The PDK used here is IHP SG13G2 with a modified .lib file: the timing, capacitance and power values were changed, while the .lef, .gds and wire RC files are unchanged. All results below are for the modified .lib, and differ from what the original PDK gives.

[config.mk]
export PLATFORM = ihp-sg13g2
export DESIGN_NAME = video_timing_rx
export DESIGN_NICKNAME = d
export VERILOG_FILES = /design/src/rtl/video_timing_rx_pkg.sv /design/src/rtl/video_timing_rx_hmeas.sv /design/src/rtl/video_timing_rx.sv
export SDC_FILE = /design/constraint.sdc
export NUM_CORES = 1
export LEC_CHECK = 0
export BUFFER_PORTS_ARGS = -buffer_cell sg13g2_buf_4
export CAP_MARGIN = 20
export CORE_ASPECT_RATIO = 0.75
export CORE_MARGIN = 20
export CORE_UTILIZATION = 50
export DETAILED_ROUTE_END_ITERATION = 8
export LIB_FILES = /design/modified/sg13g2_stdcell_typ_1p20V_25C.lib
export PLACE_DENSITY = 0.73
export SYNTH_ARGS = -nofsm -noshare
export SYNTH_HDL_FRONTEND = slang
export SYNTH_HIERARCHICAL = 1
export SYNTH_SLANG_ARGS = --single-unit
[constraint.sdc]
create_clock -name clk -period 10 [get_ports clk]
set_clock_uncertainty 0.15 [all_clocks]
set_input_delay 1.5 -clock clk [delete_from_list [all_inputs] [get_ports clk]]
set_output_delay 1.5 -clock clk [all_outputs]
set_load 0.02 [all_outputs]
[src/rtl/video_timing_rx_pkg.sv]
// ============================================================================
//  video_timing_pkg
//  Shared FSM state encoding and the packed timing record for video_timing_rx.
//  Revision: 1.0
// ============================================================================
`default_nettype none

package video_timing_pkg;

    // Field width of the timing record. It holds H_BITS/V_BITS values of up to 16 bits.
    localparam int MEAS_W = 16;

    typedef enum logic [1:0] {
        SEEK = 2'd0,
        MEAS = 2'd1,
        CHK  = 2'd2,
        LOCK = 2'd3
    } state_t;

    typedef struct packed {
        logic [MEAS_W-1:0] line_len;
        logic [MEAS_W-1:0] hs_width;
        logic [MEAS_W-1:0] hact_start;
        logic [MEAS_W-1:0] hact_width;
        logic [MEAS_W-1:0] frame_lines;
        logic [MEAS_W-1:0] vs_lines;
        logic [MEAS_W-1:0] vact_start;
        logic [MEAS_W-1:0] vact_lines;
    } timing_t;

endpackage

`default_nettype wire

[src/rtl/video_timing_rx_hmeas.sv]
// ============================================================================
//  video_timing_hmeas
//  Per-line horizontal measurement with frame reference and consistency flag.
//  Revision: 1.0
// ============================================================================
`default_nettype none

module video_timing_hmeas
    import video_timing_pkg::*;
#(
    parameter int H_BITS = 12
) (
    input  logic              clk,
    input  logic              rst,
    input  logic              hs_rise,
    input  logic              hs_lvl,
    input  logic              vld_lvl,
    input  logic              frame_end,
    output logic              line_active,
    output logic [H_BITS-1:0] line_len,
    output logic [H_BITS-1:0] hs_width,
    output logic [H_BITS-1:0] hact_start,
    output logic [H_BITS-1:0] hact_width,
    output logic              incons
);

    localparam logic [H_BITS-1:0] H_MAX = '1;

    logic [H_BITS-1:0] r_h_cnt;
    logic [H_BITS-1:0] r_hs_cnt;
    logic [H_BITS-1:0] r_vld_cnt;
    logic [H_BITS-1:0] r_vld_start;
    logic [H_BITS-1:0] r_prev_len;
    logic              r_line_vld;
    logic              r_prev_valid;
    logic              r_ref_valid;
    logic              r_incons;
    logic [H_BITS-1:0] r_ref_len;
    logic [H_BITS-1:0] r_ref_hsw;
    logic [H_BITS-1:0] r_ref_hst;
    logic [H_BITS-1:0] r_ref_hw;

    logic [H_BITS-1:0] w_len;
    logic [H_BITS-1:0] w_h_cnt;
    logic              w_ref_valid_n;
    logic              w_incons_n;
    logic [H_BITS-1:0] w_ref_len_n;
    logic [H_BITS-1:0] w_ref_hsw_n;
    logic [H_BITS-1:0] w_ref_hst_n;
    logic [H_BITS-1:0] w_ref_hw_n;

    // r_h_cnt holds last cycle's position, so the finished line length is r_h_cnt+1.
    assign w_len   = (r_h_cnt == H_MAX) ? H_MAX : r_h_cnt + 1'b1;
    assign w_h_cnt = hs_rise ? '0 : w_len;

    always_comb begin
        w_ref_valid_n = r_ref_valid;
        w_incons_n    = r_incons;
        w_ref_len_n   = r_ref_len;
        w_ref_hsw_n   = r_ref_hsw;
        w_ref_hst_n   = r_ref_hst;
        w_ref_hw_n    = r_ref_hw;
        if (hs_rise) begin
            if (r_line_vld) begin
                if (!r_ref_valid) begin
                    w_ref_valid_n = 1'b1;
                    w_ref_len_n   = w_len;
                    w_ref_hsw_n   = r_hs_cnt;
                    w_ref_hst_n   = r_vld_start;
                    w_ref_hw_n    = r_vld_cnt;
                end else if ({w_len, r_hs_cnt, r_vld_start, r_vld_cnt} !=
                             {r_ref_len, r_ref_hsw, r_ref_hst, r_ref_hw}) begin
                    w_incons_n = 1'b1;
                end
            end
            if (r_prev_valid && (w_len != r_prev_len)) begin
                w_incons_n = 1'b1;
            end
        end
        if (w_h_cnt == H_MAX) begin
            w_incons_n = 1'b1;
        end
    end

    // Frame view includes the line finishing this cycle, so frame end sees it.
    assign line_active = r_line_vld;
    assign line_len    = w_ref_len_n;
    assign hs_width    = w_ref_hsw_n;
    assign hact_start  = w_ref_hst_n;
    assign hact_width  = w_ref_hw_n;
    assign incons      = w_incons_n;

    always_ff @(posedge clk or posedge rst) begin
        if (rst) begin
            r_h_cnt      <= '0;
            r_hs_cnt     <= '0;
            r_vld_cnt    <= '0;
            r_vld_start  <= '0;
            r_prev_len   <= '0;
            r_line_vld   <= 1'b0;
            r_prev_valid <= 1'b0;
        end else if (hs_rise) begin
            r_h_cnt      <= '0;
            r_hs_cnt     <= {{(H_BITS-1){1'b0}}, hs_lvl};
            r_vld_cnt    <= {{(H_BITS-1){1'b0}}, vld_lvl};
            r_vld_start  <= '0;
            r_line_vld   <= vld_lvl;
            r_prev_len   <= w_len;
            r_prev_valid <= !frame_end;
        end else begin
            r_h_cnt <= w_h_cnt;
            if (hs_lvl && (r_hs_cnt != H_MAX)) begin
                r_hs_cnt <= r_hs_cnt + 1'b1;
            end
            if (vld_lvl) begin
                if (!r_line_vld) begin
                    r_vld_start <= w_h_cnt;
                    r_line_vld  <= 1'b1;
                end
                if (r_vld_cnt != H_MAX) begin
                    r_vld_cnt <= r_vld_cnt + 1'b1;
                end
            end
        end
    end

    always_ff @(posedge clk or posedge rst) begin
        if (rst) begin
            r_ref_valid <= 1'b0;
            r_incons    <= 1'b0;
            r_ref_len   <= '0;
            r_ref_hsw   <= '0;
            r_ref_hst   <= '0;
            r_ref_hw    <= '0;
        end else if (frame_end) begin
            r_ref_valid <= 1'b0;
            r_incons    <= 1'b0;
            r_ref_len   <= '0;
            r_ref_hsw   <= '0;
            r_ref_hst   <= '0;
            r_ref_hw    <= '0;
        end else begin
            r_ref_valid <= w_ref_valid_n;
            r_incons    <= w_incons_n;
            r_ref_len   <= w_ref_len_n;
            r_ref_hsw   <= w_ref_hsw_n;
            r_ref_hst   <= w_ref_hst_n;
            r_ref_hw    <= w_ref_hw_n;
        end
    end

endmodule

`default_nettype wire

[src/rtl/video_timing_rx.sv]
// ============================================================================
//  video_timing_rx
//  Raster timing receiver: measures, checks stability, locks, sums pixels.
//  Revision: 1.0
// ============================================================================
`default_nettype none

module video_timing_rx
    import video_timing_pkg::*;
#(
    parameter int PW     = 8,
    parameter int H_BITS = 12,
    parameter int V_BITS = 12
) (
    input  logic              clk,
    input  logic              rst,
    input  logic              hs,
    input  logic              vs,
    input  logic              vld,
    input  logic [3*PW-1:0]   rgb,
    output logic [H_BITS-1:0] line_len,
    output logic [H_BITS-1:0] hs_width,
    output logic [H_BITS-1:0] hact_start,
    output logic [H_BITS-1:0] hact_width,
    output logic [V_BITS-1:0] frame_lines,
    output logic [V_BITS-1:0] vs_lines,
    output logic [V_BITS-1:0] vact_start,
    output logic [V_BITS-1:0] vact_lines,
    output logic [3*PW-1:0]   frame_sum,
    output logic              meas_vld,
    output logic              locked,
    output logic              err
);

    localparam logic [V_BITS-1:0] V_MAX = '1;

    function automatic logic [V_BITS-1:0] v_inc(input logic [V_BITS-1:0] x);
        return (x == V_MAX) ? x : x + 1'b1;
    endfunction

    logic              r_hs;
    logic              r_vs;
    logic              r_vld;
    logic [3*PW-1:0]   r_rgb;
    logic              r_hs_prev;
    logic              r_vs_line;
    logic [V_BITS-1:0] r_v_cnt;
    logic [V_BITS-1:0] r_vs_lines;
    logic [V_BITS-1:0] r_vact_start;
    logic [V_BITS-1:0] r_vact_lines;
    logic              r_v_incons;
    logic [3*PW-1:0]   r_sum;
    timing_t           r_ref;
    state_t            r_state;

    logic              w_hs_rise;
    logic              w_frame_end;
    logic              w_line_active;
    logic [H_BITS-1:0] w_h_len;
    logic [H_BITS-1:0] w_h_hsw;
    logic [H_BITS-1:0] w_h_hst;
    logic [H_BITS-1:0] w_h_hw;
    logic              w_h_incons;
    logic [V_BITS-1:0] w_vs_lines_n;
    logic [V_BITS-1:0] w_vact_start_n;
    logic [V_BITS-1:0] w_vact_lines_n;
    logic              w_v_incons_n;
    logic              w_incons;
    logic              w_match;
    timing_t           w_cur;
    state_t            w_state_n;
    logic              w_meas_n;
    logic              w_err_n;
    logic              w_locked_n;
    logic              w_ref_load;
    logic              w_out_load;

    assign w_hs_rise   = r_hs & ~r_hs_prev;
    // Frame boundary is the line whose sampled vs level goes 0->1.
    assign w_frame_end = w_hs_rise & r_vs & ~r_vs_line;

    always_ff @(posedge clk or posedge rst) begin
        if (rst) begin
            r_hs      <= 1'b0;
            r_vs      <= 1'b0;
            r_vld     <= 1'b0;
            r_rgb     <= '0;
            r_hs_prev <= 1'b0;
        end else begin
            r_hs      <= hs;
            r_vs      <= vs;
            r_vld     <= vld;
            r_rgb     <= rgb;
            r_hs_prev <= r_hs;
        end
    end

    video_timing_hmeas #(
        .H_BITS (H_BITS)
    ) u_hmeas (
        .clk         (clk),
        .rst         (rst),
        .hs_rise     (w_hs_rise),
        .hs_lvl      (r_hs),
        .vld_lvl     (r_vld),
        .frame_end   (w_frame_end),
        .line_active (w_line_active),
        .line_len    (w_h_len),
        .hs_width    (w_h_hsw),
        .hact_start  (w_h_hst),
        .hact_width  (w_h_hw),
        .incons      (w_h_incons)
    );

    always_comb begin
        w_vs_lines_n   = (w_hs_rise && r_vs_line) ? v_inc(r_vs_lines) : r_vs_lines;
        w_vact_start_n = r_vact_start;
        w_vact_lines_n = r_vact_lines;
        if (w_hs_rise && w_line_active) begin
            if (r_vact_lines == '0) begin
                w_vact_start_n = r_v_cnt;
            end
            w_vact_lines_n = v_inc(r_vact_lines);
        end
        w_v_incons_n = r_v_incons | (r_v_cnt == V_MAX);
    end

    always_comb begin
        w_cur             = '0;
        w_cur.line_len    = MEAS_W'(w_h_len);
        w_cur.hs_width    = MEAS_W'(w_h_hsw);
        w_cur.hact_start  = MEAS_W'(w_h_hst);
        w_cur.hact_width  = MEAS_W'(w_h_hw);
        w_cur.frame_lines = MEAS_W'(v_inc(r_v_cnt));
        w_cur.vs_lines    = MEAS_W'(w_vs_lines_n);
        w_cur.vact_start  = MEAS_W'(w_vact_start_n);
        w_cur.vact_lines  = MEAS_W'(w_vact_lines_n);
    end

    assign w_incons = w_h_incons | w_v_incons_n;
    assign w_match  = (w_cur == r_ref);

    always_ff @(posedge clk or posedge rst) begin
        if (rst) begin
            r_vs_line    <= 1'b0;
            r_v_cnt      <= '0;
            r_vs_lines   <= '0;
            r_vact_start <= '0;
            r_vact_lines <= '0;
            r_v_incons   <= 1'b0;
        end else begin
            r_v_incons <= w_frame_end ? 1'b0 : w_v_incons_n;
            if (w_hs_rise) begin
                r_vs_line <= r_vs;
                if (w_frame_end) begin
                    r_v_cnt      <= '0;
                    r_vs_lines   <= '0;
                    r_vact_start <= '0;
                    r_vact_lines <= '0;
                end else begin
                    r_v_cnt      <= v_inc(r_v_cnt);
                    r_vs_lines   <= w_vs_lines_n;
                    r_vact_start <= w_vact_start_n;
                    r_vact_lines <= w_vact_lines_n;
                end
            end
        end
    end

    // A pixel on the boundary cycle already belongs to the new frame.
    always_ff @(posedge clk or posedge rst) begin
        if (rst) begin
            r_sum <= '0;
        end else if (w_frame_end) begin
            r_sum <= r_vld ? r_rgb : '0;
        end else if (r_vld) begin
            r_sum <= r_sum + r_rgb;
        end
    end

    always_ff @(posedge clk or posedge rst) begin
        if (rst) begin
            r_state <= SEEK;
        end else begin
            r_state <= w_state_n;
        end
    end

    always_comb begin
        w_state_n  = r_state;
        w_meas_n   = 1'b0;
        w_err_n    = 1'b0;
        w_locked_n = locked;
        w_ref_load = 1'b0;
        w_out_load = 1'b0;
        if (w_frame_end) begin
            case (r_state)
                SEEK: begin
                    w_state_n = MEAS;
                end
                MEAS: begin
                    w_state_n  = CHK;
                    w_ref_load = 1'b1;
                    w_meas_n   = 1'b1;
                    w_out_load = 1'b1;
                end
                CHK, LOCK: begin
                    w_meas_n   = 1'b1;
                    w_out_load = 1'b1;
                    if (w_match && !w_incons) begin
                        w_state_n  = LOCK;
                        w_locked_n = 1'b1;
                    end else begin
                        w_state_n  = CHK;
                        w_locked_n = 1'b0;
                        w_err_n    = 1'b1;
                        w_ref_load = 1'b1;
                    end
                end
                default: begin
                    w_state_n = SEEK;
                end
            endcase
        end
    end

    always_ff @(posedge clk or posedge rst) begin
        if (rst) begin
            meas_vld    <= 1'b0;
            err         <= 1'b0;
            locked      <= 1'b0;
            r_ref       <= '0;
            line_len    <= '0;
            hs_width    <= '0;
            hact_start  <= '0;
            hact_width  <= '0;
            frame_lines <= '0;
            vs_lines    <= '0;
            vact_start  <= '0;
            vact_lines  <= '0;
            frame_sum   <= '0;
        end else begin
            meas_vld <= w_meas_n;
            err      <= w_err_n;
            locked   <= w_locked_n;
            if (w_ref_load) begin
                r_ref <= w_cur;
            end
            if (w_out_load) begin
                line_len    <= w_cur.line_len[H_BITS-1:0];
                hs_width    <= w_cur.hs_width[H_BITS-1:0];
                hact_start  <= w_cur.hact_start[H_BITS-1:0];
                hact_width  <= w_cur.hact_width[H_BITS-1:0];
                frame_lines <= w_cur.frame_lines[V_BITS-1:0];
                vs_lines    <= w_cur.vs_lines[V_BITS-1:0];
                vact_start  <= w_cur.vact_start[V_BITS-1:0];
                vact_lines  <= w_cur.vact_lines[V_BITS-1:0];
                frame_sum   <= r_sum;
            end
        end
    end

endmodule

`default_nettype wire

[ihp-sg13g2_excerpts/config.mk]
# Some lines of ihp-sg13g2/config.mk
# The design's config.mk overrides what is set with ?=.
export DONT_USE_CELLS += \
sg13g2_lgcp_1 \
sg13g2_sighold \
sg13g2_slgcp_1 \
sg13g2_dfrbp_2
export IO_PLACER_V ?= Metal2
export IO_PLACER_H ?= Metal3
export MIN_ROUTING_LAYER    ?= Metal2
export MAX_ROUTING_LAYER    ?= Metal5
[ihp-sg13g2_excerpts/tech.lef]
# Some lines of ihp-sg13g2/lef/sg13g2_tech.lef
LAYER Metal1
  TYPE ROUTING ;
  DIRECTION HORIZONTAL ;
  PITCH 0.42 ;
  WIDTH 0.16 ;
END Metal1
LAYER Metal2
  TYPE ROUTING ;
  DIRECTION VERTICAL ;
  PITCH 0.48 ;
  WIDTH 0.20 ;
END Metal2
LAYER Metal3
  TYPE ROUTING ;
  DIRECTION HORIZONTAL ;
  PITCH 0.42 ;
  WIDTH 0.20 ;
END Metal3
LAYER Metal4
  TYPE ROUTING ;
  DIRECTION VERTICAL ;
  PITCH 0.48 ;
  WIDTH 0.20 ;
END Metal4
LAYER Metal5
  TYPE ROUTING ;
  DIRECTION HORIZONTAL ;
  PITCH 0.42 ;
  WIDTH 0.20 ;
END Metal5
# Some lines of ihp-sg13g2/lef/sg13g2_stdcell.lef
SITE CoreSite
  CLASS CORE ;
  SIZE 0.48 BY 3.78 ;
END CoreSite
[ihp-sg13g2_excerpts/setRC.tcl]
# Some lines of ihp-sg13g2/setRC.tcl
# kohm/um and pF/um, for estimates until the routed wires are extracted.
set_layer_rc -layer Metal2 -resistance 2.53519E-03 -capacitance 1.69121E-04
set_layer_rc -layer Metal3 -resistance 1.54329E-03 -capacitance 1.82832E-04
set_layer_rc -layer Metal4 -resistance 6.31424E-04 -capacitance 1.66454E-04
set_layer_rc -layer Metal5 -resistance 6.84051E-04 -capacitance 8.57431E-05
set_wire_rc -signal -resistance 2.07259E-03 -capacitance 1.73072E-04
set_wire_rc -clock -resistance 2.48603E-03 -capacitance 1.44812E-04
[ihp-sg13g2_excerpts/modified/cells.lib]
/* modified .lib (not the original values) */
/* An excerpt, not the whole library; the values are the modified ones that the flow read. It holds,
   for a selection of cell families, the type with the most total area after synthesis of the first
   run. Some cells of the worst setup path after layout of the first run are included. Some of that
   path's arcs have their delay table, with only the index points near the path's slews and loads.
   Of an arc's conditions, only those that set its delay on the path are kept. The other tables are
   samples, cut to their first index points. Everything else is left out. */
/* /design/modified/sg13g2_stdcell_typ_1p20V_25C.lib (modified) */
library (sg13g2_stdcell_typ_1p20V_25C) {
  delay_model : table_lookup;
  capacitive_load_unit (1,pf);
  leakage_power_unit : "1pW";
  time_unit : "1ns";
  voltage_unit : "1V";
  input_threshold_pct_fall : 50;
  input_threshold_pct_rise : 50;
  nom_voltage : 1.2;
  output_threshold_pct_fall : 50;
  output_threshold_pct_rise : 50;
  slew_lower_threshold_pct_fall : 20;
  slew_lower_threshold_pct_rise : 20;
  slew_upper_threshold_pct_fall : 80;
  slew_upper_threshold_pct_rise : 80;
  power_lut_template (POWER_7x7ds1) {
    variable_1 : input_transition_time;
    variable_2 : total_output_net_capacitance;
  }
  lu_table_template (TIMING_DELAY_7x7ds1) {
    variable_1 : input_net_transition;
    variable_2 : total_output_net_capacitance;
  }
  power_lut_template (passive_POWER_7x1ds1) {
    variable_1 : input_transition_time;
  }
  cell (sg13g2_a21oi_1) {
    area : 9.072;
    cell_leakage_power : 73.2653;
    pin (Y) {
      direction : "output";
      function : "!((A1*A2)+B1)";
      max_capacitance : 0.3;
    }
    pin (A1) {
      direction : "input";
      capacitance : 0.00382768;
    }
    pin (A2) {
      direction : "input";
      capacitance : 0.00387285;
    }
    pin (B1) {
      direction : "input";
      capacitance : 0.00365543;
    }
  }
  cell (sg13g2_a221oi_1) {
    area : 14.5152;
    pin (Y) {
      direction : "output";
      function : "!((A1*A2)+(B1*B2)+C1)";
      max_capacitance : 0.3;
      timing () {
        related_pin : "A2";
        timing_sense : negative_unate;
        timing_type : combinational;
        when : "(A1 * B1 * !B2 * !C1)";
        cell_rise (TIMING_DELAY_7x7ds1) {
          index_1 ("0.0186, 0.0966");
          index_2 ("0.001, 0.0234, 0.039");
          values ( \
            "0.141159, 0.378752, 0.542056", \
            "0.177177, 0.416266, 0.579816" \
          );
        }
      }
    }
    pin (A1) {
      direction : "input";
      capacitance : 0.00376752;
    }
    pin (A2) {
      direction : "input";
      capacitance : 0.00381314;
    }
    pin (B1) {
      direction : "input";
      capacitance : 0.00371415;
    }
    pin (B2) {
      direction : "input";
      capacitance : 0.00383615;
    }
    pin (C1) {
      direction : "input";
      capacitance : 0.00362699;
    }
  }
  cell (sg13g2_and2_1) {
    area : 9.072;
    cell_leakage_power : 107.336;
    pin (X) {
      direction : "output";
      function : "(A*B)";
      max_capacitance : 0.3;
    }
    pin (A) {
      direction : "input";
      capacitance : 0.00287309;
    }
    pin (B) {
      direction : "input";
      capacitance : 0.00286582;
    }
  }
  cell (sg13g2_and4_2) {
    area : 16.3296;
    pin (X) {
      direction : "output";
      function : "(A*B*C*D)";
      max_capacitance : 0.6;
      timing () {
        related_pin : "A";
        timing_sense : positive_unate;
        timing_type : combinational;
        cell_rise (TIMING_DELAY_7x7ds1) {
          index_1 ("0.174, 0.3294");
          index_2 ("0.001, 0.0468, 0.078");
          values ( \
            "0.376685, 0.563597, 0.652094", \
            "0.459321, 0.651551, 0.740475" \
          );
        }
      }
    }
    pin (A) {
      direction : "input";
      capacitance : 0.00268225;
    }
    pin (B) {
      direction : "input";
      capacitance : 0.00281662;
    }
    pin (C) {
      direction : "input";
      capacitance : 0.00281414;
    }
    pin (D) {
      direction : "input";
      capacitance : 0.00282172;
    }
  }
  cell (sg13g2_buf_1) {
    area : 7.2576;
    cell_leakage_power : 73.9124;
    pin (X) {
      direction : "output";
      function : "A";
      max_capacitance : 0.3;
      timing () {
        related_pin : "A";
        timing_sense : positive_unate;
        timing_type : combinational;
        cell_rise (TIMING_DELAY_7x7ds1) {
          index_1 ("0.174, 0.3294, 0.6408");
          index_2 ("0.0234, 0.039, 0.0648");
          values ( \
            "0.305694, 0.383674, 0.512439", \
            "0.36284, 0.440673, 0.568857", \
            "0.445724, 0.522889, 0.65091" \
          );
        }
      }
    }
    pin (A) {
      direction : "input";
      capacitance : 0.00291977;
    }
  }
  cell (sg13g2_dfrbpq_1) {
    area : 48.9888;
    cell_leakage_power : 219.522;
    pin (Q) {
      direction : "output";
      function : "IQ";
      max_capacitance : 0.3;
      timing () {
        related_pin : "CLK";
        timing_sense : non_unate;
        timing_type : rising_edge;
        cell_rise (TIMING_DELAY_7x7ds1) {
          index_1 ("0.0186, 0.0966, 0.174");
          index_2 ("0.039, 0.0648");
          values ( \
            "0.317846, 0.40409", \
            "0.363761, 0.449575", \
            "0.394405, 0.480206" \
          );
        }
      }
    }
    pin (CLK) {
      direction : "input";
      capacitance : 0.00282507;
      internal_power () {
        rise_power (passive_POWER_7x1ds1) {
          index_1 ("0.0186, 0.0966");
          values ( \
            "0.0196633, 0.0189757" \
          );
        }
      }
    }
    pin (D) {
      direction : "input";
      capacitance : 0.00144801;
    }
    pin (RESET_B) {
      direction : "input";
      capacitance : 0.00518839;
    }
    ff (IQ,IQN) {
      clear : "RESET_B'";
      clocked_on : "CLK";
      next_state : "D";
    }
  }
  cell (sg13g2_inv_1) {
    area : 5.4432;
    cell_leakage_power : 25.8313;
    pin (Y) {
      direction : "output";
      function : "!(A)";
      max_capacitance : 0.3;
      timing () {
        related_pin : "A";
        timing_sense : negative_unate;
        timing_type : combinational;
        cell_rise (TIMING_DELAY_7x7ds1) {
          index_1 ("0.0186, 0.0966, 0.174");
          index_2 ("0.001, 0.0234");
          values ( \
            "0.031464, 0.129892", \
            "0.0609451, 0.19489", \
            "0.0756727, 0.246376" \
          );
        }
      }
    }
    pin (A) {
      direction : "input";
      capacitance : 0.00344094;
    }
  }
  cell (sg13g2_mux2_1) {
    area : 18.144;
    cell_leakage_power : 118.243;
    pin (X) {
      direction : "output";
      function : "(!S*A0)+(S*A1)";
      max_capacitance : 0.3;
      timing () {
        related_pin : "S";
        timing_sense : negative_unate;
        timing_type : combinational;
        when : "(A0 * !A1)";
        cell_fall (TIMING_DELAY_7x7ds1) {
          index_1 ("0.3294, 0.6408, 1.263");
          index_2 ("0.001, 0.0234");
          values ( \
            "0.308819, 0.399873", \
            "0.370415, 0.461502", \
            "0.455728, 0.547806" \
          );
        }
      }
      internal_power () {
        related_pin : "S";
        rise_power (POWER_7x7ds1) {
          index_1 ("0.0186, 0.0966, 0.174");
          index_2 ("0.001, 0.0234");
          values ( \
            "0.00980291, 0.010214", \
            "0.00970426, 0.0100945", \
            "0.00967057, 0.00998431" \
          );
        }
      }
    }
    pin (A0) {
      direction : "input";
      capacitance : 0.00294738;
    }
    pin (A1) {
      direction : "input";
      capacitance : 0.00305769;
    }
    pin (S) {
      direction : "input";
      capacitance : 0.00535333;
    }
  }
  cell (sg13g2_nand2_1) {
    area : 7.2576;
    cell_leakage_power : 33.3107;
    pin (Y) {
      direction : "output";
      function : "!(A*B)";
      max_capacitance : 0.3;
    }
    pin (A) {
      direction : "input";
      capacitance : 0.00285707;
    }
    pin (B) {
      direction : "input";
      capacitance : 0.00294834;
    }
  }
  cell (sg13g2_nand4_1) {
    area : 10.8864;
    pin (Y) {
      direction : "output";
      function : "!(A*B*C*D)";
      max_capacitance : 0.3;
      timing () {
        related_pin : "C";
        timing_sense : negative_unate;
        timing_type : combinational;
        cell_fall (TIMING_DELAY_7x7ds1) {
          index_1 ("0.174, 0.3294");
          index_2 ("0.0234, 0.039");
          values ( \
            "0.385199, 0.537249", \
            "0.442789, 0.599694" \
          );
        }
      }
    }
    pin (A) {
      direction : "input";
      capacitance : 0.00284232;
    }
    pin (B) {
      direction : "input";
      capacitance : 0.00298024;
    }
    pin (C) {
      direction : "input";
      capacitance : 0.00299878;
    }
    pin (D) {
      direction : "input";
      capacitance : 0.00296935;
    }
  }
  cell (sg13g2_nor2_1) {
    area : 7.2576;
    cell_leakage_power : 49.7541;
    pin (Y) {
      direction : "output";
      function : "!(A+B)";
      max_capacitance : 0.3;
    }
    pin (A) {
      direction : "input";
      capacitance : 0.00319271;
    }
    pin (B) {
      direction : "input";
      capacitance : 0.00306501;
    }
  }
  cell (sg13g2_nor4_1) {
    area : 10.8864;
    pin (Y) {
      direction : "output";
      function : "!(A+B+C+D)";
      max_capacitance : 0.3;
      timing () {
        related_pin : "C";
        timing_sense : negative_unate;
        timing_type : combinational;
        cell_rise (TIMING_DELAY_7x7ds1) {
          index_1 ("0.0186, 0.0966, 0.174, 0.3294");
          index_2 ("0.001, 0.0234");
          values ( \
            "0.110323, 0.411939", \
            "0.13737, 0.441137", \
            "0.156558, 0.468801", \
            "0.184487, 0.524595" \
          );
        }
      }
    }
    pin (A) {
      direction : "input";
      capacitance : 0.00313609;
    }
    pin (B) {
      direction : "input";
      capacitance : 0.00315315;
    }
    pin (C) {
      direction : "input";
      capacitance : 0.00312095;
    }
    pin (D) {
      direction : "input";
      capacitance : 0.00297422;
    }
  }
  cell (sg13g2_o21ai_1) {
    area : 9.072;
    cell_leakage_power : 60.7872;
    pin (Y) {
      direction : "output";
      function : "!((A1+A2)*B1)";
      max_capacitance : 0.3;
      timing () {
        related_pin : "B1";
        timing_sense : negative_unate;
        timing_type : combinational;
        when : "(!A1 * A2)";
        cell_fall (TIMING_DELAY_7x7ds1) {
          index_1 ("0.0966, 0.174, 0.3294, 0.6408");
          index_2 ("0.001, 0.0234");
          values ( \
            "0.0538846, 0.17315", \
            "0.0654743, 0.208591", \
            "0.0803024, 0.263241", \
            "0.0994271, 0.342065" \
          );
        }
      }
      internal_power () {
        related_pin : "B1";
        rise_power (POWER_7x7ds1) {
          index_1 ("0.0186, 0.0966, 0.174");
          index_2 ("0.001, 0.0234, 0.039");
          values ( \
            "0.00260647, 0.00339688, 0.00338515", \
            "0.00237043, 0.00303362, 0.0030936", \
            "0.00259863, 0.00281099, 0.00302085" \
          );
        }
      }
    }
    pin (A1) {
      direction : "input";
      capacitance : 0.00394471;
    }
    pin (A2) {
      direction : "input";
      capacitance : 0.0039085;
    }
    pin (B1) {
      direction : "input";
      capacitance : 0.00375527;
    }
  }
  cell (sg13g2_or2_1) {
    area : 9.072;
    cell_leakage_power : 50.5538;
    pin (X) {
      direction : "output";
      function : "(A+B)";
      max_capacitance : 0.3;
    }
    pin (A) {
      direction : "input";
      capacitance : 0.00234531;
    }
    pin (B) {
      direction : "input";
      capacitance : 0.00218226;
    }
  }
  cell (sg13g2_or4_1) {
    area : 14.5152;
    pin (X) {
      direction : "output";
      function : "(A+B+C+D)";
      max_capacitance : 0.3;
      timing () {
        related_pin : "C";
        timing_sense : positive_unate;
        timing_type : combinational;
        cell_fall (TIMING_DELAY_7x7ds1) {
          index_1 ("0.174, 0.3294");
          index_2 ("0.001, 0.0234, 0.039");
          values ( \
            "0.255877, 0.361636, 0.411647", \
            "0.296674, 0.406009, 0.45682" \
          );
        }
      }
    }
    pin (A) {
      direction : "input";
      capacitance : 0.00245846;
    }
    pin (B) {
      direction : "input";
      capacitance : 0.00237229;
    }
    pin (C) {
      direction : "input";
      capacitance : 0.00234117;
    }
    pin (D) {
      direction : "input";
      capacitance : 0.00226318;
    }
  }
  cell (sg13g2_xor2_1) {
    area : 14.5152;
    cell_leakage_power : 94.2567;
    pin (X) {
      direction : "output";
      function : "(A^B)";
      max_capacitance : 0.3;
      timing () {
        related_pin : "A";
        timing_sense : non_unate;
        timing_type : combinational;
        cell_rise (TIMING_DELAY_7x7ds1) {
          index_1 ("0.0186, 0.0966, 0.174");
          index_2 ("0.001, 0.0234");
          values ( \
            "0.100422, 0.326041", \
            "0.149351, 0.382642", \
            "0.179293, 0.430287" \
          );
        }
      }
    }
    pin (A) {
      direction : "input";
      capacitance : 0.00723904;
    }
    pin (B) {
      direction : "input";
      capacitance : 0.00647087;
    }
  }
}
Results with the modified .lib:
# The excerpt's cells in the synthesized netlist of the first run
# synth_cells_by_type
cell	count	area_um2
dfrbpq_1	435	21310.1
mux2_1	199	3610.7
o21ai_1	223	2023.1
xor2_1	89	1291.9
nand2_1	153	1110.4
nor2_1	137	994.3
a21oi_1	88	798.3
and2_1	87	789.3
buf_1	98	711.2
inv_1	85	462.7
nand4_1	40	435.5
nor4_1	36	391.9
a221oi_1	17	246.8
or2_1	16	145.2
or4_1	9	130.6
and4_2	1	16.3
types not in the excerpt (23)	423	5173.4
total	2136	39641.5

# Cell delays on the worst setup path of the routed design of the first run
# Extracted parasitics: loads include the wires, and delays are computed at the effective capacitance, not at the whole load.
# layout_path_start
kind	register to register
launch_clk_at_ns	0.6373
# layout_path_arcs
cell	arc	edge_in_out	wire_delay_in_ns	input_transition_ns	output_load_pF	arc_delay_ns
dfrbpq_1	CLK -> Q	rise -> rise	0.0000	0.0511	0.0475	0.3650
and4_2	A -> X	rise -> rise	0.0001	0.2361	0.0304	0.5305
buf_1	A -> X	rise -> rise	0.0006	0.1832	0.0350	0.3665
nand4_1	C -> Y	rise -> fall	0.0006	0.2658	0.0310	0.4937
mux2_2	S -> X	fall -> fall	0.0004	0.4534	0.0299	0.4149
nand2b_2	B -> Y	fall -> rise	0.0001	0.1093	0.0050	0.0596
nand4_1	B -> Y	rise -> fall	0.0001	0.0462	0.0101	0.1886
or4_1	C -> X	fall -> fall	0.0001	0.1926	0.0088	0.2978
a221oi_1	A2 -> Y	fall -> rise	0.0001	0.0724	0.0115	0.2777
nand2_1	A -> Y	rise -> fall	0.0001	0.2435	0.0082	0.1508
nor4_1	A -> Y	fall -> rise	0.0002	0.1137	0.0037	0.2005
nand4_1	D -> Y	rise -> fall	0.0000	0.1460	0.0040	0.1776
nor3_1	B -> Y	fall -> rise	0.0000	0.1561	0.0144	0.2647
o21ai_1	B1 -> Y	rise -> fall	0.0004	0.2546	0.0060	0.1098
nor4_1	D -> Y	fall -> rise	0.0000	0.0965	0.0040	0.1493
nand4_1	B -> Y	rise -> fall	0.0000	0.1623	0.0054	0.1851
nor4_1	C -> Y	fall -> rise	0.0001	0.1478	0.0044	0.1975
nand4_1	A -> Y	rise -> fall	0.0000	0.1652	0.0266	0.3987
o21ai_1	A2 -> Y	fall -> rise	0.0006	0.3982	0.0580	0.6593
buf_1	A -> X	rise -> rise	0.0016	0.6401	0.0326	0.4911
buf_1	A -> X	rise -> rise	0.0003	0.2545	0.0601	0.5174
buf_1	A -> X	rise -> rise	0.0012	0.4456	0.0496	0.5234
mux2_1	S -> X	rise -> fall	0.0008	0.3717	0.0036	0.3275
# layout_capture
arrival_time_ns	7.9919
required_time_ns	10.3428
setup_slack_ns	2.3509

Results with the modified .lib:
==> results.json, run 1 <==
{
  "status": "complete, no violations",
  "ys_ff_latch": 435,
  "first_pass_iters": 4,
  "postCtsHoldBufs": 0,
  "dpl.hpwl_um": 60100,
  "ys_seq_area_share_pct": 53.8,
  "drv_fanout": 0,
  "timing.final.hold_violations": 0,
  "tap_cells": 0,
  "path_max_fanout": 8,
  "fin_crit_ns": 7.65,
  "gp_congestion": 0.498,
  "grt_usage_pct": 9.63,
  "cts_setup_buffers": 0,
  "grt_use_metal4_pct": 0.171,
  "ys_types": 39,
  "avgSynthCellArea_um2": 18.6,
  "regArea_um2": 21300,
  "wl_um": 77800,
  "maxSlewViolCount": 0,
  "wl_per_cell_um": 32.3,
  "clockBufferDepth": 3,
  "cts_root_buf": "buf_16",
  "ir_worst_vdd_uv": 6730,
  "drive_gt1_share_pct": 10.9,
  "synth.cell_area_um2": 39600,
  "dieHeight_um": 284,
  "max_cap_violations": 0,
  "stdcell_count": 2408,
  "clk_pin_slew_ns": 0.05,
  "critPathKind": "reg -> reg",
  "cts_buffers": 64,
  "metal3_usage_pct": 16.3,
  "fin_tns_setup_ns": 0,
  "ios": 152,
  "whs_ns": 0.197,
  "yosys_warnings": 4,
  "relSlewSlack_pct": 63.3,
  "grt_pass1_wl_um": 120000,
  "h-tree-depth": 3,
  "critPathRequiredTime_ns": 10.34,
  "setup_violations": 0,
  "place.port_buffers": 151,
  "fin_crit_sh_pct": 76.5,
  "endpoint_kind": "flop",
  "rows": 63,
  "r2r_cells": 22,
  "drt-initial-drc-count": 847,
  "start_kind": "flop",
  "fin_nets": 2437,
  "reg2reg_from": "u_hmeas/r_h_cnt[1]",
  "finalPower_mw": 8.17,
  "clock_sinks": 435,
  "r2r_end": "r_ref[117]",
  "die-area_um2": 104000,
  "syn_to_final_growth_pct": 12.4,
  "fmax_mhz": 131,
  "rsz0062_at_grt": "false",
  "gr-total-overflow": 0,
  "post_cts_resized": 0,
  "antenna_found_initial": 0,
  "synthFlopType": "dfrbpq_1",
  "p_per_area_nw_per_um2": 183,
  "dp.cells": 2342,
  "timing.final.ws_setup_ns": 2.35,
  "hold_depth": 0,
  "use_metal2_pct": 22.7,
  "place_ws_ns": 2.56,
  "arrival_ns": 7.99,
  "start_util_pct": 51.2,
  "postRouteAntennaNets": 0,
  "max_slew.worst_pin.slew_ns": 0.920,
  "fill_cells": 3902,
  "antenna_cells": 0,
  "final_common_cell": "dfrbpq_1",
  "coreArea_um2": 77400,
  "final_cell_mix": "dfrbpq_1, o21ai_1, mux2_1",
  "holdPathEnd": "r_hs_prev",
  "vias": 16300,
  "min_path_type": "reg -> reg",
  "multiInputGateArea_um2": 16200,
  "power.leakage_nw": 1170,
  "synthesis.nets": 2165,
  "place_area_um2": 41600,
  "final_cell_area_um2": 44500,
  "busiest_layer": "Metal2",
  "die-width_um": 365,
  "hp-start": "r_hs",
  "insertion_delay_ns": 0.64,
  "grt_max_degree": 9,
  "tritoncts": "done",
  "syn_inst": 2136,
  "via_per_inst": 6.79,
  "drc": 0,
  "post-route-util_pct": 57.6,
  "first_global_vias": 17000,
  "ff2ff_setup_slack_ns": 2.35
}
-- per-layer routing --
| metal | vias up | routed length, µm |
|---|---|---|
| Metal5 | - | 4 |
| Metal2 | 7735 | 39800 |
| Metal4 | 2 | 1870 |
| Metal1 | 8247 | - |
| Metal3 | 355 | 36100 |
-- cell type report --
type                       instances  share of cell area, %
timing repair buffer             345                   8.09
inverter                          85                   1.04
sequential                       435                   47.8
clock inverter                     1                 0.0244
clock buffer                      65                   6.62
multi-input combinational       1477                   36.4
-- cell usage after synthesis, types with 11 or more instances --
library cell | number | share of area [%]
a21o_1 | 35 | 1.1
and2_1 | 87 | 2.0
nor3_1 | 44 | 1.0
a21oi_1 | 88 | 2.0
buf_8 | 23 | 1.4
dfrbpq_1 | 435 | 54
buf_1 | 98 | 1.8
or2_1 | 16 | 0.37
nor4_1 | 36 | 0.99
a221oi_1 | 17 | 0.62
nand2b_1 | 23 | 0.53
xnor2_1 | 59 | 2.2
nor2_1 | 137 | 2.5
xor2_1 | 89 | 3.3
mux2_1 | 199 | 9.1
o21ai_1 | 223 | 5.1
nand4_1 | 40 | 1.1
nand2_2 | 32 | 0.88
a22oi_1 | 34 | 0.93
nand3b_1 | 11 | 0.35
inv_1 | 85 | 1.2
nor2b_1 | 45 | 1.0
nand3_1 | 68 | 1.6
nand2_1 | 153 | 2.8
-- registers in the layout, indices dropped and copies added (netlist names), 24 cells and up --
register,count
frame_sum,24
r_rgb,24
r_sum,24
r_ref,96
-- worst max-delay path, stage by stage (launching register included) --
cell and delay [ns]:
dfrbpq_1 0.36, and4_2 0.53, buf_1 0.37, nand4_1 0.49, mux2_2 0.41, nand2b_2 0.06
nand4_1 0.19, or4_1 0.30, a221oi_1 0.28, nand2_1 0.15, nor4_1 0.20, nand4_1 0.18
nor3_1 0.26, o21ai_1 0.11, nor4_1 0.15, nand4_1 0.19, nor4_1 0.20, nand4_1 0.40
o21ai_1 0.66, buf_1 0.49, buf_1 0.52, buf_1 0.52, mux2_1 0.33
-- power by group --
| group | total (mW) | internal, mW | switching [mW] |
|---|---|---|---|
| clock | 2.06 | 1.50 | 0.556 |
| combinational | 1.12 | 0.596 | 0.526 |
| sequential | 4.99 | 4.81 | 0.177 |
-- worst max-delay path by stage --
stage / start / to
finish: u_hmeas/r_h_cnt[1] / r_ref[117]
CTS: u_hmeas/r_h_cnt[1] / r_ref[122]
global route: u_hmeas/r_h_cnt[1] / r_ref[122]
global placement: u_hmeas/r_h_cnt[2] / r_ref[119]
detailed placement: u_hmeas/r_h_cnt[1] / r_ref[121]
floorplan: rst / err
-- logic make-up after synthesis --
kind of cell | after synthesis | share of synthesized area, %
AO/OA/AOI/OAI | 398 | 9.83
multiplexers | 202 | 9.26
XOR/XNOR | 148 | 5.42
flip-flops | 435 | 53.8
buffers and inverters | 224 | 5.36
AND/OR/NAND/NOR | 729 | 16.4
Note: power is estimated with default switching activity, not from simulation.
==> inputs of run 2 (changes only) <==
==> constraint.sdc (replaced) <==
create_clock -name clk -period 6.3 [get_ports clk]
set_clock_uncertainty 0.15 [all_clocks]
set_input_delay 0.945 -clock clk [delete_from_list [all_inputs] [get_ports clk]]
set_output_delay 0.945 -clock clk [all_outputs]
set_load 0.02 [all_outputs]
Results with the modified .lib:
==> results.json, run 2 (synthesis gave the netlist of run 1 again) <==
{
  "start_kind": "flop",
  "start_util_pct": 51.2,
  "cts_root_buf": "buf_16",
  "clockBufferDepth": 3,
  "place_area_um2": 41800,
  "ir_worst_vdd_uv": 11000,
  "fin_nets": 2470,
  "gp_congestion": 0.497,
  "clock_sinks": 435,
  "path_max_fanout": 7,
  "min_path_type": "reg -> reg",
  "dpl.hpwl_um": 61100,
  "regArea_um2": 21300,
  "multiInputGateArea_um2": 16200,
  "cts_buffers": 64,
  "final_cell_area_um2": 45000,
  "pwr-share-comb_pct": 13.9,
  "critPathKind": "reg -> reg",
  "max_slew.worst_pin.slew_ns": 0.842,
  "maxSlewViolCount": 0,
  "crit_chain": "and4_2 -> buf_2 -> nand4_1 -> and3_1 -> nor4_1 -> o21ai_1 -> or4_1 -> a221oi_1 -> nand2_1 -> nor4_1 -> nand4_1 -> nor3_2 -> o21ai_1 -> nor4_1 -> nand4_1 -> nor4_1 -> nand4_1 -> o21ai_1 -> buf_8 -> buf_2 -> buf_2 -> nand2_2 -> o21ai_1",
  "clockPowerShare_pct": 25.1,
  "die-area_um2": 104000,
  "fin_crit_ns": 6.11,
  "grt_pass1_wl_um": 119000,
  "first_pass_iters": 5,
  "antenna_cells": 0,
  "vias": 16600,
  "endpoint_kind": "flop",
  "drt-initial-drc-count": 879,
  "die-width_um": 365,
  "dp.cells": 2360,
  "p_int_mw": 11.0,
  "timing.final.hold_violations": 0,
  "crit_path_max_incr_delay_ns": 0.53,
  "cp_slowest_cell": "and4_2",
  "via_per_inst": 6.79,
  "drc": 0,
  "final_common_cell": "dfrbpq_1",
  "critPathRequiredTime_ns": 6.63,
  "grt_max_degree": 9,
  "cpLargestDelayFamily": "simple AND/OR/NAND/NOR gates",
  "first_global_vias": 16800,
  "arrival_ns": 6.44,
  "syn_to_final_growth_pct": 13.4,
  "fill_cells": 3862,
  "rows": 63,
  "p_sw_share_pct": 15.5,
  "ios": 152,
  "postCtsHoldBufs": 0,
  "dieHeight_um": 284,
  "p_per_area_nw_per_um2": 289,
  "power.switching_mw": 2.01,
  "stdcell_count": 2441,
  "clk_pin_slew_ns": 0.05,
  "drive_gt1_share_pct": 12.2,
  "max_cap_violations": 0,
  "grt_usage_pct": 9.63,
  "power.leakage_nw": 1160,
  "tap_cells": 0,
  "wl_um": 78400,
  "setup_violations": 0,
  "postRouteAntennaNets": 0,
  "largest_reg_flops": 96,
  "place.port_buffers": 151,
  "top_register": "r_ref",
  "coreArea_um2": 77400,
  "status": "complete, no violations",
  "wl_per_cell_um": 32.1,
  "fmax_mhz": 164,
  "relSlewSlack_pct": 66.4,
  "fin_crit_sh_pct": 97.1,
  "drv_fanout": 0,
  "h-tree-depth": 3,
  "gr-total-overflow": 0,
  "critPathBufInv": 4,
  "insertion_delay_ns": 0.63,
  "rsz0062_at_grt": "true",
  "p_seq_share_pct": 61.0,
  "final_cell_mix": "dfrbpq_1, o21ai_1, mux2_1, buf_1, buf_4",
  "tritoncts": "done",
  "antenna_found_initial": 0
}
[run 2: cell types whose count changed in the layout (fill, tap and decap cells not counted), sizes merged]
cell  delta
buf     +33
[run 2: final cells by class]
| type | instances | area share, % |
|---|---|---|
| sequential | 435 | 47.4 |
| multi-input combinational | 1477 | 36.1 |
| timing repair buffer | 378 | 8.92 |
| clock buffer | 65 | 6.56 |
| inverter | 85 | 1.03 |
| clock inverter | 1 | 0.0242 |
[run 2: metal layers]
metal,vias up,GRT usage [%],wire length [µm]
Metal1,8312,-,-
Metal2,7807,22.8,40000
Metal3,447,16.2,35800
Metal4,6,0.134,2630
Metal5,-,0,12
[run 2: final timing paths]
path	start	to	slack, ns	cells past startpoint
min reg2reg	frame_sum[3]	frame_sum[3]	0.21	2
max in group asynchronous	rst	frame_lines[9]	3.36	6
min	frame_sum[3]	frame_sum[3]	0.21	2
min in group asynchronous	rst	u_hmeas/r_ref_hsw[8]	0.77	2
max	u_hmeas/r_h_cnt[3]	r_ref[33]	0.19	23
max reg2reg	u_hmeas/r_h_cnt[3]	r_ref[33]	0.19	23
[run 2: power groups by stage]
stage / clock network, mW / logic [mW] / registers [mW]
detailed placement: 0 / 1.79 / 8.03
finish: 3.26 / 1.81 / 7.93
global placement: 0 / 1.74 / 8.01
floorplan: 0 / 1.23 / 8.08
global route: 3.38 / 1.95 / 7.96
CTS: 3.27 / 1.80 / 7.92
[run 2: repair_timing]
action	CTS	global route
gates cloned	0	0
pin swaps	0	7
setup endpoints to repair	16	92
gates resized for setup	2	31
endpoints found under the hold margin	0	0
setup buffers	0	15
[run 2: stage by stage]
stage               power, mW  TNS, ns  utilization, %  setup slack, ns  hold slack (ns)
floorplan                9.31        0               -            0.551            0.151
global placement         9.76        0            54.0            0.176            0.173
detailed placement       9.82   -0.347            54.0          -0.0286            0.189
CTS                      13.0        0            57.8           0.0247            0.207
global route             13.3   -12.31            58.1           -0.212            0.203
finish                   13.0        0            58.1            0.185            0.208
[run 2: worst min-delay path: stages (launching register included)]
cell and delay (ns):
dfrbpq_1 0.23, nand2_1 0.05, o21ai_1 0.04
==> inputs of run 3 (changes only) <==
==> constraint.sdc (replaced) <==
create_clock -name clk -period 6.3 [get_ports clk]
set_clock_uncertainty 0.15 [all_clocks]
set_input_delay 0.63 -clock clk [delete_from_list [all_inputs] [get_ports clk]]
set_output_delay 0.63 -clock clk [all_outputs]
set_load 0.02 [all_outputs]
Results with the modified .lib:
==> results.json, run 3 (synthesis gave the netlist of run 1 again) <==
{
  "ir_worst_vdd_uv": 5980,
  "setup_violations": 0,
  "path_max_fanout": 8,
  "metal4_length_um": 2420,
  "wl_per_cell_um": 32.0,
  "drc": 0,
  "first_global_vias": 17000,
  "first_pass_iters": 5,
  "grt_usage_pct": 9.63,
  "top_register": "r_ref",
  "largest_reg_flops": 96,
  "power.leakage_nw": 1150,
  "final_common_cell": "dfrbpq_1",
  "tap_cells": 0,
  "whs_ns": 0.208,
  "gp_congestion": 0.496,
  "antenna_cells": 0,
  "arrival_ns": 6.51,
  "critPathKind": "reg -> reg",
  "vias": 16700,
  "cts_root_buf": "buf_16",
  "grt_pass1_wl_um": 120000,
  "post-route-util_pct": 58.8,
  "insertion_delay_ns": 0.64,
  "critPathRequiredTime_ns": 6.63,
  "fin_crit_ns": 6.18,
  "fin_crit_sh_pct": 98.1,
  "antenna_found_initial": 0,
  "coreArea_um2": 77400,
  "start_kind": "flop",
  "maxSlewViolCount": 0,
  "clockBufferDepth": 3,
  "status": "complete, no violations",
  "place.port_buffers": 151,
  "wl_um": 79000,
  "metal2Wirelength_um": 40800,
  "gr-total-overflow": 0,
  "dieHeight_um": 284,
  "min_path_type": "reg -> reg",
  "clock_sinks": 435,
  "postRouteAntennaNets": 0,
  "rows": 63,
  "start_util_pct": 51.2,
  "tritoncts": "done",
  "endpoint_kind": "flop",
  "die-width_um": 365,
  "finalPower_mw": 13.0,
  "fin_nets": 2501,
  "syn_to_final_growth_pct": 14.7,
  "timing.final.hold_violations": 0,
  "h-tree-depth": 3,
  "fmax_mhz": 162,
  "max_slew.worst_pin.slew_ns": 0.627,
  "wl_metal3_um": 35600,
  "dpl.hpwl_um": 61200,
  "die-area_um2": 104000,
  "p_per_area_nw_per_um2": 286,
  "final_cell_mix": "dfrbpq_1, o21ai_1, buf_1",
  "ios": 152,
  "via_per_inst": 6.77,
  "grt_max_degree": 9,
  "drt-initial-drc-count": 863,
  "relSlewSlack_pct": 75.0,
  "drv_fanout": 0,
  "drive_gt1_share_pct": 12.0,
  "cts_buffers": 64,
  "clk_pin_slew_ns": 0.05,
  "max_cap_violations": 0
}
run 3: cell count changes in the layout (fill, tap and decap cells not counted), moves of 2 or more:
cell / previous run / this run
buf_2: 20 / 18
dfrbpq_2: 2 / 0
dfrbpq_1: 433 / 435
dlygate4sd3_1: 0 / 27
buf_8: 7 / 9
buf_1: 197 / 200
run 3: area by class of cell:
type | instances | area (µm²)
Sequential cell | 435 | 21300
Clock inverter | 1 | 10.9
Clock buffer | 65 | 2950
Fill cell | 3842 | 31900
Timing Repair Buffer | 409 | 4520
Inverter | 85 | 464
Multi-Input combinational cell | 1477 | 16200
run 3: power by group:
part           internal (mW)  switching (mW)
Clock                   2.38           0.886
Sequential              7.64           0.283
Combinational          0.972           0.852
run 3: path summary, 6_finish.rpt:
| kind | start | to | slack, ns | depth (start not counted) |
|---|---|---|---|---|
| worst max-delay path | u_hmeas/r_h_cnt[1] | r_ref[102] | 0.12 | 22 |
| worst min-delay path | frame_sum[20] | frame_sum[20] | 0.21 | 2 |
| worst max register to register | u_hmeas/r_h_cnt[1] | r_ref[102] | 0.12 | 22 |
| worst min register to register | frame_sum[20] | frame_sum[20] | 0.21 | 2 |
| max in group asynchronous | rst | frame_sum[4] | 3.66 | 6 |
| min in group asynchronous | rst | u_hmeas/r_vld_start[4] | 0.58 | 2 |
run 3: timing repair:
item	CTS	global route
pin swaps	0	8
endpoints found under the setup margin	9	89
hold buffers	27	0
gates resized for setup	2	23
hold endpoints to repair	27	0
setup buffers	0	17
run 3: metal layers:
metal / vias up / share of wire, % / GRT usage, %
Metal1: 8370 / - / -
Metal2: 7894 / 52 / 23.0
Metal3: 453 / 45 / 16.0
Metal4: 14 / 3.1 / 0.200
Metal5: - / 0.16 / 0
run 3: metrics by stage:
stage	cells	area [µm²]	setup WS [ns]	TNS [ns]
floorplan	2136	39600	0.866	0
global placement	2362	41800	0.362	0
detailed placement	2362	41800	0.102	0
CTS	2455	45300	0.00605	0
global route	2472	45500	-0.0879	-2.06
finish	2472	45500	0.120	0
run 3: critical path: stages (launching register included):
cell and delay, ns:
dfrbpq_1 0.36, and4_2 0.60, buf_8 0.25, nand3_1 0.23
mux2_2 0.35, xor2_1 0.23, nand4_1 0.16, or4_1 0.30
a221oi_1 0.30, nand2_1 0.13, nor4_1 0.25, nand4_1 0.23
nor3_2 0.18, o21ai_1 0.10, nor4_1 0.17, nand4_1 0.17
nor4_1 0.20, nand4_1 0.29, o21ai_1 0.34, buf_8 0.30
buf_8 0.20, buf_4 0.26, mux2_1 0.27
